--- config.mk ---
export PLATFORM = asap7
export DESIGN_NAME = led_blink_arbiter
export DESIGN_NICKNAME = d
export VERILOG_FILES = /design/src/rtl/led_pkg.sv /design/src/rtl/led_blink_arbiter_tick_gen.sv /design/src/rtl/led_blink_arbiter.sv
export SDC_FILE = /design/constraint.sdc
export NUM_CORES = 1
export LEC_CHECK = 0
export BUFFER_PORTS_ARGS = -buffer_cell BUFx2_ASAP7_75t_R
export CORE_ASPECT_RATIO = 1.2
export CORE_MARGIN = 1
export CORE_UTILIZATION = 50
export CORNER = TC
export DETAILED_ROUTE_END_ITERATION = 12
export HOLD_SLACK_MARGIN = 6.0
export MAX_ROUTING_LAYER = M5
export PLACE_DENSITY = 0.74
export RECOVER_POWER = 50
export REMOVE_ABC_BUFFERS = 1
export SLEW_MARGIN = 5
export SYNTH_ARGS = -nofsm -noshare
export SYNTH_HDL_FRONTEND = slang
export SYNTH_HIERARCHICAL = 1
export SYNTH_MINIMUM_KEEP_SIZE = 0
export SYNTH_SLANG_ARGS = --single-unit
--- constraint.sdc ---
# times in ps, capacitances in fF
create_clock -name clk -period 300 [get_ports clk]
set_input_delay 15 -clock clk [delete_from_list [all_inputs] [get_ports clk]]
set_output_delay 15 -clock clk [all_outputs]
set_load 2 [all_outputs]
--- src/rtl/led_pkg.sv ---
// Shared types and helpers for the LED blink arbiter: FSM state encoding,
// board clock constants and the fixed-priority one-hot picker.
package led_pkg;

    typedef enum logic [1:0] {
        ST_IDLE = 2'd0,
        ST_ON   = 2'd1,
        ST_OFF  = 2'd2,
        ST_GAP  = 2'd3
    } led_state_e;

    localparam int CLK_HZ         = 25000000;
    localparam int TICK_DIV_100MS = 2500000;

    // Requester vectors are zero-extended to this width; NREQ must not exceed it.
    localparam int PRIO_W = 32;

    // Isolates the lowest set bit: index 0 has the highest priority.
    function automatic logic [PRIO_W-1:0] prio_onehot(input logic [PRIO_W-1:0] v);
        return v & (~v + PRIO_W'(1));
    endfunction

endpackage

--- src/rtl/led_blink_arbiter_tick_gen.sv ---
// Prescaler for the blink sequencer: divides clk into one-cycle ticks and can
// be restarted synchronously so a new sequence starts on an exact tick boundary.
module led_tick_gen #(
    parameter int TICK_DIV = 2500000
) (
    input  logic clk,
    input  logic rst_n,
    input  logic clear,
    output logic tick,
    output logic pre_tick
);

    localparam int CW = (TICK_DIV > 1) ? $clog2(TICK_DIV) : 1;
    localparam logic [CW-1:0] LAST = CW'(TICK_DIV - 1);
    localparam logic [CW-1:0] PRE  = CW'(TICK_DIV - 2);

    logic [CW-1:0] cnt;

    always_ff @(posedge clk or negedge rst_n) begin
        if (!rst_n) begin
            cnt <= '0;
        end else if (clear || (cnt == LAST)) begin
            cnt <= '0;
        end else begin
            cnt <= cnt + CW'(1);
        end
    end

    assign tick     = (cnt == LAST);
    // One cycle ahead of tick, so registered outputs can land on the tick cycle.
    assign pre_tick = (cnt == PRE);

endmodule

--- src/rtl/led_blink_arbiter.sv ---
// Fixed-priority, non-preemptive arbiter that lets several status sources share
// one LED, each showing its code as N flashes followed by a dark gap.
module led_blink_arbiter
    import led_pkg::*;
#(
    parameter int TICK_DIV  = 2500000,
    parameter int NREQ      = 4,
    parameter int CODE_W    = 4,
    parameter int ON_TICKS  = 2,
    parameter int OFF_TICKS = 3,
    parameter int GAP_TICKS = 10
) (
    input  logic                     clk,
    input  logic                     rst_n,
    input  logic [NREQ-1:0]          req,
    input  logic [NREQ*CODE_W-1:0]   code,
    output logic                     led,
    output logic [NREQ-1:0]          grant,
    output logic                     busy,
    output logic                     done
);

    localparam int MAX_ON_OFF = (ON_TICKS > OFF_TICKS) ? ON_TICKS : OFF_TICKS;
    localparam int MAX_TICKS  = (MAX_ON_OFF > GAP_TICKS) ? MAX_ON_OFF : GAP_TICKS;
    localparam int PH_W       = $clog2(MAX_TICKS + 1);

    localparam logic [PH_W-1:0] ON_LAST  = PH_W'(ON_TICKS - 1);
    localparam logic [PH_W-1:0] OFF_LAST = PH_W'(OFF_TICKS - 1);
    localparam logic [PH_W-1:0] GAP_LAST = PH_W'(GAP_TICKS - 1);

    led_state_e          state, state_next;
    logic [PH_W-1:0]     phase, phase_d, phase_last;
    logic [CODE_W-1:0]   pulse, pulse_d;
    logic                led_d, busy_d, done_d;
    logic [NREQ-1:0]     grant_d;
    logic [NREQ-1:0]     valid, sel;
    logic [CODE_W-1:0]   sel_code;
    logic                start, tick, pre_tick, phase_end;

    // A zero code is treated as no request at all.
    always_comb begin
        valid = '0;
        for (int i = 0; i < NREQ; i++) begin
            valid[i] = req[i] && (code[i*CODE_W +: CODE_W] != '0);
        end
    end

    assign sel   = NREQ'(prio_onehot(PRIO_W'(valid)));
    assign start = (state == ST_IDLE) && (valid != '0);

    always_comb begin
        sel_code = '0;
        for (int i = 0; i < NREQ; i++) begin
            if (sel[i]) sel_code |= code[i*CODE_W +: CODE_W];
        end
    end

    led_tick_gen #(.TICK_DIV(TICK_DIV)) u_tick_gen (
        .clk      (clk),
        .rst_n    (rst_n),
        .clear    (start),
        .tick     (tick),
        .pre_tick (pre_tick)
    );

    always_comb begin
        case (state)
            ST_ON:   phase_last = ON_LAST;
            ST_OFF:  phase_last = OFF_LAST;
            ST_GAP:  phase_last = GAP_LAST;
            default: phase_last = '0;
        endcase
    end

    assign phase_end = tick && (phase == phase_last);

    always_ff @(posedge clk or negedge rst_n) begin
        if (!rst_n) begin
            state <= ST_IDLE;
            phase <= '0;
            pulse <= '0;
            led   <= 1'b0;
            grant <= '0;
            busy  <= 1'b0;
            done  <= 1'b0;
        end else begin
            state <= state_next;
            phase <= phase_d;
            pulse <= pulse_d;
            led   <= led_d;
            grant <= grant_d;
            busy  <= busy_d;
            done  <= done_d;
        end
    end

    always_comb begin
        state_next = state;
        case (state)
            ST_IDLE: if (start) state_next = ST_ON;
            ST_ON:   if (phase_end) state_next = ST_OFF;
            ST_OFF:  if (phase_end) state_next = (pulse != '0) ? ST_ON : ST_GAP;
            ST_GAP:  if (phase_end) state_next = ST_IDLE;
            default: state_next = ST_IDLE;
        endcase
    end

    always_comb begin
        phase_d = phase;
        pulse_d = pulse;
        led_d   = led;
        grant_d = grant;
        busy_d  = busy;
        done_d  = 1'b0;
        if ((state != ST_IDLE) && tick) begin
            phase_d = phase_end ? '0 : phase + PH_W'(1);
        end
        case (state)
            ST_IDLE: begin
                if (start) begin
                    pulse_d = sel_code;
                    grant_d = sel;
                    busy_d  = 1'b1;
                    led_d   = 1'b1;
                    phase_d = '0;
                end
            end
            ST_ON: begin
                if (phase_end) begin
                    pulse_d = pulse - CODE_W'(1);
                    led_d   = 1'b0;
                end
            end
            ST_OFF: begin
                if (phase_end) led_d = (pulse != '0);
            end
            ST_GAP: begin
                done_d = pre_tick && (phase == GAP_LAST);
                if (phase_end) begin
                    grant_d = '0;
                    busy_d  = 1'b0;
                end
            end
            default: ;
        endcase
    end

endmodule

==> out/metrics.csv, run 1 <==
metric,value,unit
status,finished with violations,
violations,setup timing,
h-tree-depth,2,
hpwl,515.7,microns
whs,9.708,ps
rr_startpoint,u_tick_gen/cnt[17]$_DFF_PN0_,
wl_m4,41,microns
detail_route.wl_per_cell,1.547,microns
power_density,9591,nW/um^2
path_class,flip-flop to flip-flop,
utilization,0.6768,
globalRouteTotalUtil,0.1036,
fin_nets,394,
nFillCells,373,
fp.dieH,11.19,microns
dr.pass1.iters,2,
finalPower,440.4,uW
die-area,108.1,sq um
critPathRequiredTime,338,ps
regArea,14.78,sq um
endpoint_kind,flip-flop,
maxCapViolations,0,
finalHoldViolations,0,
critPathMaxFanout,6,
rsz0062_at_grt,true,
worst_ep_arrival_time,358,ps
start_util,0.5188,
startpoint,u_tick_gen/cnt[17]$_DFF_PN0_,
p_leak,0.03743,uW
cts_root_buf,BUFx2,
async_reset_ff_frac,1.000,
antenna_left,0,
endpoint,pulse[3]$_DFFE_PN0P_,
routed-wl-m3,357,microns
cts_buffers,5,
row_count,33,
skew,6.342,ps
r2r_end,pulse[3]$_DFFE_PN0P_,
antenna_cells,0,
hold_path_class,input port to asynchronous set/reset pin,
grt_pass1_vias,2630,
finalSetupViolations,17,
drtIter0Drc,33,
tightest_slew,148.1,ps
syn_area,35.20,sq um
io_pins,29,
syn_area_per_cell,0.1408,sq um
m2Wirelength,246,microns
synth_area_leader_cell,DFFASRHQNx1,
rr_worst_depth,8,
finalSetupTns,-151.6,ps
fmax,3133,MHz
tritoncts,built,
grt_first_pass_wirelength,1.101,mm
syn_inst,250,
port_buffers,28,
layout_common_cells,"47 x BUFx3, 45 x BUFx2, 39 x DFFASRHQNx1, 39 x TIEHIx1, 24 x AND3x1",
final_common_cell,BUFx3,
die_x,9.658,microns
synthFlopType,DFFASRHQNx1,
fin_crit,319.2,ps
ir_worst_vdd,2.357,mV
ys_ff_latch,39,
synth_area_leaders,"DFFASRHQNx1 42%, AND3x1 6.0%, NAND2x1 5.5%",
cts_sinks,39,
dpl_worst_slack,-24.10,ps
routabilityCongestion,0.5952,
core_area,67.84,sq um
rrSetupSlack,-19,ps
drive_gt1_frac,0.3968,
grt_max_degree,33,
drt_drc_violations_left,0,
clk_path_buf_depth,2,
clock_latency,54,ps
drv_slew,0,
setup_ws,-19.19,ps
fin_crit_sh,1.064,
clkTransAtPathRegs,33,ps
seq_area_frac_synth,0.4200,
netlist.area_leader.share,0.4200,
synth_cell_types,36,
totalWireLength,679,microns
drt-vias-per-instance,6.337,
multiInputGateArea,18.41,sq um
grt-ovfl-total,0,
syn_to_final_growth,30.45,%
relSlewSlack,0.5372,
num_vias,2782,
worst_setup_path_start_kind,flip-flop,
synth_warnings,33,
per-stage QoR:
step	cells	area, sq um
floorplan	277	35.88
global placement	408	43.14
detailed placement	408	43.14
CTS	434	45.46
global route	439	45.91
finish	439	45.91
cells in the mapped netlist, types with 6 or more instances:
| cell type | n |
|---|---|
| AND3x1 | 24 |
| OAI21x1 | 9 |
| BUFx2 | 8 |
| INVx1 | 22 |
| NOR2x1 | 9 |
| NAND2x1 | 22 |
| OR4x1 | 9 |
| OR3x1 | 16 |
| OR2x2 | 7 |
| AOI21x1 | 6 |
| AO21x1 | 11 |
| AND2x2 | 16 |
| DFFASRHQNx1 | 39 |
| AND4x1 | 6 |
how the worst min path moves through the flow:
stage | startpoint | endpoint | depth (start not counted)
finish | rst_n | u_tick_gen/cnt[9]$_DFF_PN0_ | 3
global route | req[0] | grant[0]$_DFFE_PN0P_ | 3
CTS | req[0] | grant[0]$_DFFE_PN0P_ | 3
detailed placement | rst_n | u_tick_gen/cnt[9]$_DFF_PN0_ | 1
global placement | rst_n | u_tick_gen/cnt[9]$_DFF_PN0_ | 1
floorplan | rst_n | busy$_DFFE_PN0P_ | 0
cell families (layout without fill, tap and decap cells):
group	Yosys count	after routing	synth area share
other cells	2	39	0.002486
buf+inv	33	119	0.05592
compound gates	48	48	0.1678
simple gates	119	119	0.3123
xor+xnor	9	9	0.04143
flops	39	39	0.4200
registers in the layout (all words and copies together) (netlist names):
| signal | count |
|---|---|
| grant | 4 |
| u_tick_gen/cnt | 22 |
| led | 1 |
| busy | 1 |
| phase | 4 |
| done | 1 |
| pulse | 4 |
| state | 2 |
routing by layer:
metal,vias up,global-route usage,share of wire
M1,1083,-,-
M3,120,0.1730,0.53
M7,-,-,0
M2,1539,0.1629,0.36
M5,0,0.02841,0.049
M4,40,0.02072,0.060
M6,0,-,0
timing repair:
item | CTS | global route
resized for setup | 2 | 1
setup buffers | 7 | 5
endpoints found under the hold margin | 45 | 0
hold buffers | 11 | 0
pin swaps | 18 | 17
endpoints found under the setup margin | 24 | 26
area by class of cell:
cell class / instances / share of cell area
Tie cell: 39 / 0.03715
Multi-Input combinational cell: 176 / 0.4011
Inverter: 23 / 0.02286
Tap cell: 66 / 0.04192
Sequential cell: 39 / 0.3220
Clock buffer: 8 / 0.01715
Timing Repair Buffer: 88 / 0.1578
worst max-delay path: stages, from the launching register on:
cell and delay, ps:
DFFASRHQNx1 69, NOR2x1 15, AND5x1 40, AND3x1 29, AND3x1 29, AND2x2 25
AND4x2 47, OR2x2 29, AO31x2 22
report_power, final:
part           total [uW]  switching [uW]  leakage (uW)  internal [uW]
clock                91.0            48.5      0.000887           42.4
combinational         184            82.7        0.0304            102
sequential            165            23.0       0.00611            142
No activity file was read; power rests on OpenSTA's default activity.
==> run 2, diff against run 1 <==
GPL_TIMING_DRIVEN = 1   (was unset)
SETUP_SLACK_MARGIN = 15.0   (was unset)
==> run 2 against run 1 <==
The flow still finishes with violations (setup timing). Hold slack gained 0.73 ps. Worst setup slack gained 0.13 ps. Register-to-register slack is essentially flat. Non-clock buffer count grew 2. Critical path depth is the same. Die area is the same. Power is essentially flat. Clock-buffer cell count is the same. Critical path type unchanged. Critical endpoint unchanged. Largest cell class unchanged.
==> out/metrics.csv, run 2 (synthesized netlist as in run 1, its figures left out) <==
metric,value,unit
final_common_cell,BUFx3,
path_class,flip-flop to flip-flop,
finalSetupTns,-143.1,ps
hp-start,req[0],
drt_drc_violations_left,0,
power_density,9523,nW/um^2
setup_ws,-19.05,ps
instances_no_fill,441,
p_leak,0.03842,uW
num_vias,2822,
core_area,67.84,sq um
fin_crit,319.1,ps
drt-vias-per-instance,6.399,
status,finished with violations,
endpoint_kind,flip-flop,
wl_m4,46,microns
drv_slew,0,
violations,setup timing,
fin_nets,396,
fmax,3134,MHz
worst_setup_path_start_kind,flip-flop,
critPathRequiredTime,338,ps
tightest_slew,141.1,ps
skew,6.553,ps
cts_root_buf,BUFx2,
routed-wl-m3,362,microns
die-area,108.1,sq um
detail_route.wl_per_cell,1.556,microns
rr_worst_depth,8,
top_layer_used,M5,
finalSetupViolations,17,
fin_crit_sh,1.064,
tritoncts,built,
grt-ovfl-total,0,
finalHoldViolations,0,
critPathMaxFanout,6,
port_buffers,28,
r2r_end,pulse[3]$_DFFE_PN0P_,
maxCapViolations,0,
worst_hold_path.endpoint,grant[0]$_DFFE_PN0P_,
largest_register_ff_count,22,
rrSetupSlack,-19,ps
final_area,46.28,sq um
row_count,33,
place_inst,408,
drtIter0Drc,48,
top_register,u_tick_gen/cnt,
worst_ep_arrival_time,357,ps
cts_buffers,5,
totalWireLength,686,microns
start_util,0.5188,
dr.pass1.iters,2,
h-tree-depth,2,
min_path_cells,3,
cts_sinks,39,
fp.dieH,11.19,microns
grt_max_degree,33,
dpl_worst_slack,-24.10,ps
rsz0062_at_grt,true,
clock_latency,54,ps
clkTransAtPathRegs,32,ps
hpwl,515.7,microns
grt_pass1_vias,2647,
drive_gt1_frac,0.4053,
nFillCells,368,
m2Wirelength,244,microns
die_x,9.658,microns
placed_cell_area,43.14,sq um
relSlewSlack,0.5591,
routabilityCongestion,0.5952,
antenna_left,0,
utilization,0.6821,
grt_first_pass_wirelength,1.112,mm
clk_path_buf_depth,2,
ir_worst_vdd,2.368,mV
syn_to_final_growth,31.48,%
layout_common_cells,"47 x BUFx3, 45 x BUFx2, 39 x DFFASRHQNx1, 39 x TIEHIx1, 24 x AND3x1",
globalRouteTotalUtil,0.1046,
io_pins,29,
antenna_cells,0,
hold_path_class,input port to flip-flop,
rr_startpoint,u_tick_gen/cnt[17]$_DFF_PN0_,
## run 2: report_power, final
group	internal, uW	switching (uW)	leakage [uW]
sequential	142	23.1	0.00611
clock	42.4	48.5	0.000887
combinational	102	83.0	0.0314
## run 2: cell type report
type / count / area (sq um) / area share
well taps: 66 / 1.925 / 0.04159
multi-input cells: 176 / 18.49 / 0.3995
repair buffers: 90 / 7.538 / 0.1629
clock buffers: 8 / 0.7873 / 0.01701
tie cells: 39 / 1.706 / 0.03686
flip-flops and latches: 39 / 14.78 / 0.3195
inverters: 23 / 1.050 / 0.02268
## run 2: worst max-delay path, stage by stage, from the launching register on
cell and delay [ps]:
DFFASRHQNx1 69, NOR2x1 15, AND5x1 40, AND3x1 29, AND3x1 29, AND2x2 25
AND4x2 47, OR2x2 29, AO31x2 22
## run 2: stage by stage
stage / hold slack, ps / total power, uW
6_report: 10.44 / 440.7
2_1_floorplan: -6.163 / 288.7
5_1_grt: 8.178 / 454.3
3_3_place_gp: 51.27 / 340.2
3_5_place_dp: 52.45 / 343.3
4_1_cts: 8.912 / 436.9
## run 2: how the worst max path moves through the flow
stage,end,cells past startpoint,start,slack (ps)
2_1_floorplan,pulse[2]$_DFFE_PN0P_,8,u_tick_gen/cnt[1]$_DFF_PN0_,-29
3_3_place_gp,pulse[2]$_DFFE_PN0P_,8,u_tick_gen/cnt[18]$_DFF_PN0_,-18
3_5_place_dp,pulse[3]$_DFFE_PN0P_,8,u_tick_gen/cnt[18]$_DFF_PN0_,-24
4_1_cts,pulse[3]$_DFFE_PN0P_,8,u_tick_gen/cnt[17]$_DFF_PN0_,-19
5_1_grt,pulse[3]$_DFFE_PN0P_,8,u_tick_gen/cnt[17]$_DFF_PN0_,-27
6_report,pulse[3]$_DFFE_PN0P_,8,u_tick_gen/cnt[17]$_DFF_PN0_,-19
## run 2: timing repair
action                     4_1_cts  5_1_grt
hold endpoints to repair        45        0
gates resized for setup          2        5
setup endpoints to repair       29       29
hold buffers                    11        0
pin swaps                       23       17
setup buffers                   10        4
## run 2: per-layer routing
layer / up-vias / GRT usage
M1: 1087 / -
M2: 1545 / 0.1651
M3: 150 / 0.1747
M4: 40 / 0.02072
M5: 0 / 0.02841
M6: 0 / -
M7: - / -
==> run 3, diff against run 2 <==
CORE_UTILIZATION = 40   (was 50)
PLACE_DENSITY = unset   (was 0.74)
==> run 3 against run 2 <==
The run still ends with setup timing unresolved. Maximum frequency up 0.89%. Sequential share of layout area down 0.49 points. First-iteration DRC count up 60%. Global-route usage down 1.2 points. Via count down 1.2%. Combinational power up 3%. Hold slack worse by 1.1 ps. Highest routed layer unchanged.
==> out/metrics.csv, run 3 (synthesized netlist as in run 1, its figures left out) <==
metric,value,unit
status,finished with violations,
violations,setup timing,
setup_ws,-16.22,ps
totalWireLength,716,microns
path_class,flip-flop to flip-flop,
critPathRequiredTime,340,ps
dr.pass1.iters,3,
drtIter0Drc,77,
drt-vias-per-instance,6.085,
p_leak,0.03909,uW
tightest_slew,115.0,ps
die-area,129.7,sq um
fmax,3162,MHz
nFillCells,479,
syn_to_final_growth,33.51,%
grt_first_pass_wirelength,1.194,mm
fin_crit,316.2,ps
routabilityCongestion,0.5858,
power_density,9442,nW/um^2
hpwl,531.4,microns
wl_m4,41,microns
io_pins,29,
port_buffers,28,
placed_cell_area,44.02,sq um
largest_register_ff_count,22,
worst_setup_path_start_kind,flip-flop,
cts_sinks,39,
ir_worst_vdd,2.742,mV
dpl_worst_slack,-16.28,ps
fp.dieH,12.28,microns
detail_route.wl_per_cell,1.563,microns
grt_pass1_vias,2658,
rrSetupSlack,-16,ps
clock_latency,56,ps
tritoncts,built,
hold_path_class,input port to flip-flop,
seq_power_share,0.368,
routed-wl-m3,385,microns
fin_crit_sh,1.054,
grt_max_degree,26,
die_x,10.56,microns
worst_ep_arrival_time,356,ps
power_frac_clock,0.202,
antenna_cells,0,
clkTransAtPathRegs,39,ps
p_int,282.9,uW
rsz0062_at_grt,true,
globalRouteTotalUtil,0.09253,
m2Wirelength,263,microns
fin_nets,405,
endpoint_kind,flip-flop,
top_layer_used,M5,
top_register,u_tick_gen/cnt,
switchingPower,160.8,uW
critPathMaxFanout,4,
num_vias,2787,
finalSetupViolations,12,
final_common_cell,BUFx3,
row_count,37,
antenna_left,0,
drive_gt1_frac,0.4167,
finalHoldViolations,0,
maxCapViolations,0,
cts_buffers,5,
combPwrFrac,0.429,
core_area,85.23,sq um
cts_root_buf,BUFx2,
swShare,0.3624,
start_util,0.4129,
finalSetupTns,-117.1,ps
relSlewSlack,0.6406,
final_area,46.99,sq um
clk_path_buf_depth,2,
skew,6.398,ps
h-tree-depth,2,
utilization,0.5513,
drv_slew,0,
grt-ovfl-total,0,
layout_common_cells,"57 x BUFx3, 46 x BUFx2, 39 x DFFASRHQNx1, 39 x TIEHIx1, 24 x AND3x1",
drt_drc_violations_left,0,
[run 3: cell count changes in the layout (fill, tap and decap cells not counted)]
cell	change
BUFx10	+1
BUFx2	+1
BUFx3	+10
BUFx6f	-3
BUFx8	-2
INVx4	+2
NAND2x1	+1
NAND2x2	-1
[run 3: what timing repair did]
item                                    CTS  global route
pin swaps                                23             9
hold buffers                             13             0
hold endpoints to repair                 45             0
gates resized for setup                   2             1
setup buffers                             8             5
endpoints found under the setup margin   30            29
[run 3: path summary, 6_finish.rpt]
kind,start,to,cells after the start
worst max register to register,u_tick_gen/cnt[18]$_DFF_PN0_,phase[3]$_DFF_PN0_,9
worst min register to register,grant[3]$_DFFE_PN0P_,grant[3]$_DFFE_PN0P_,2
worst max-delay path,u_tick_gen/cnt[18]$_DFF_PN0_,phase[3]$_DFF_PN0_,9
min in group asynchronous,rst_n,state[0]$_DFFE_PN0P_,4
max in group asynchronous,rst_n,u_tick_gen/cnt[21]$_DFF_PN0_,5
worst min-delay path,code[13],pulse[1]$_DFFE_PN0P_,4
[run 3: metal layers]
metal,up-vias,GRT usage
M7,-,-
M6,0,-
M5,0,0.02066
M4,23,0.01506
M3,120,0.1584
M2,1539,0.1486
M1,1105,-
[run 3: per-stage QoR]
stage                     instances  total power [uW]  hold slack, ps
after CTS                       453             443.2           7.555
after detailed placement        424             347.2           53.36
after global placement          424             347.5           52.97
final                           458             443.7           9.356
after global routing            458             461.5           7.866
after floorplan                 277             288.7          -6.163
[run 3: cell type report]
type                            count  area [sq um]  area share
Inverter                           23         1.050     0.02234
Sequential cell                    39         14.78      0.3146
Clock buffer                        6        0.5686     0.01210
Tap cell                           74         2.158     0.04592
Multi-Input combinational cell    176         18.43      0.3922
Tie cell                           39         1.706     0.03630
Timing Repair Buffer               99         8.121      0.1728
Clock inverter                      2        0.1750    0.003723
[run 3: power by group through the flow]
stage	clock, uW	combinational [uW]	sequential [uW]
4_1_cts	91.5	188	164
3_5_place_dp	0	179	168
2_1_floorplan	0	116	173
3_3_place_gp	0	179	169
6_report	89.8	190	163
5_1_grt	96.0	200	166
[run 3: critical path, cell delays in order, from the launching register on]
cell and delay (ps):
DFFASRHQNx1 71, NOR2x1 15, AND5x1 39, AND3x1 29
AND3x1 28, BUFx3 19, OAI21x1 16, OR4x1 46
XNOR2x2 29, NOR2x1 9
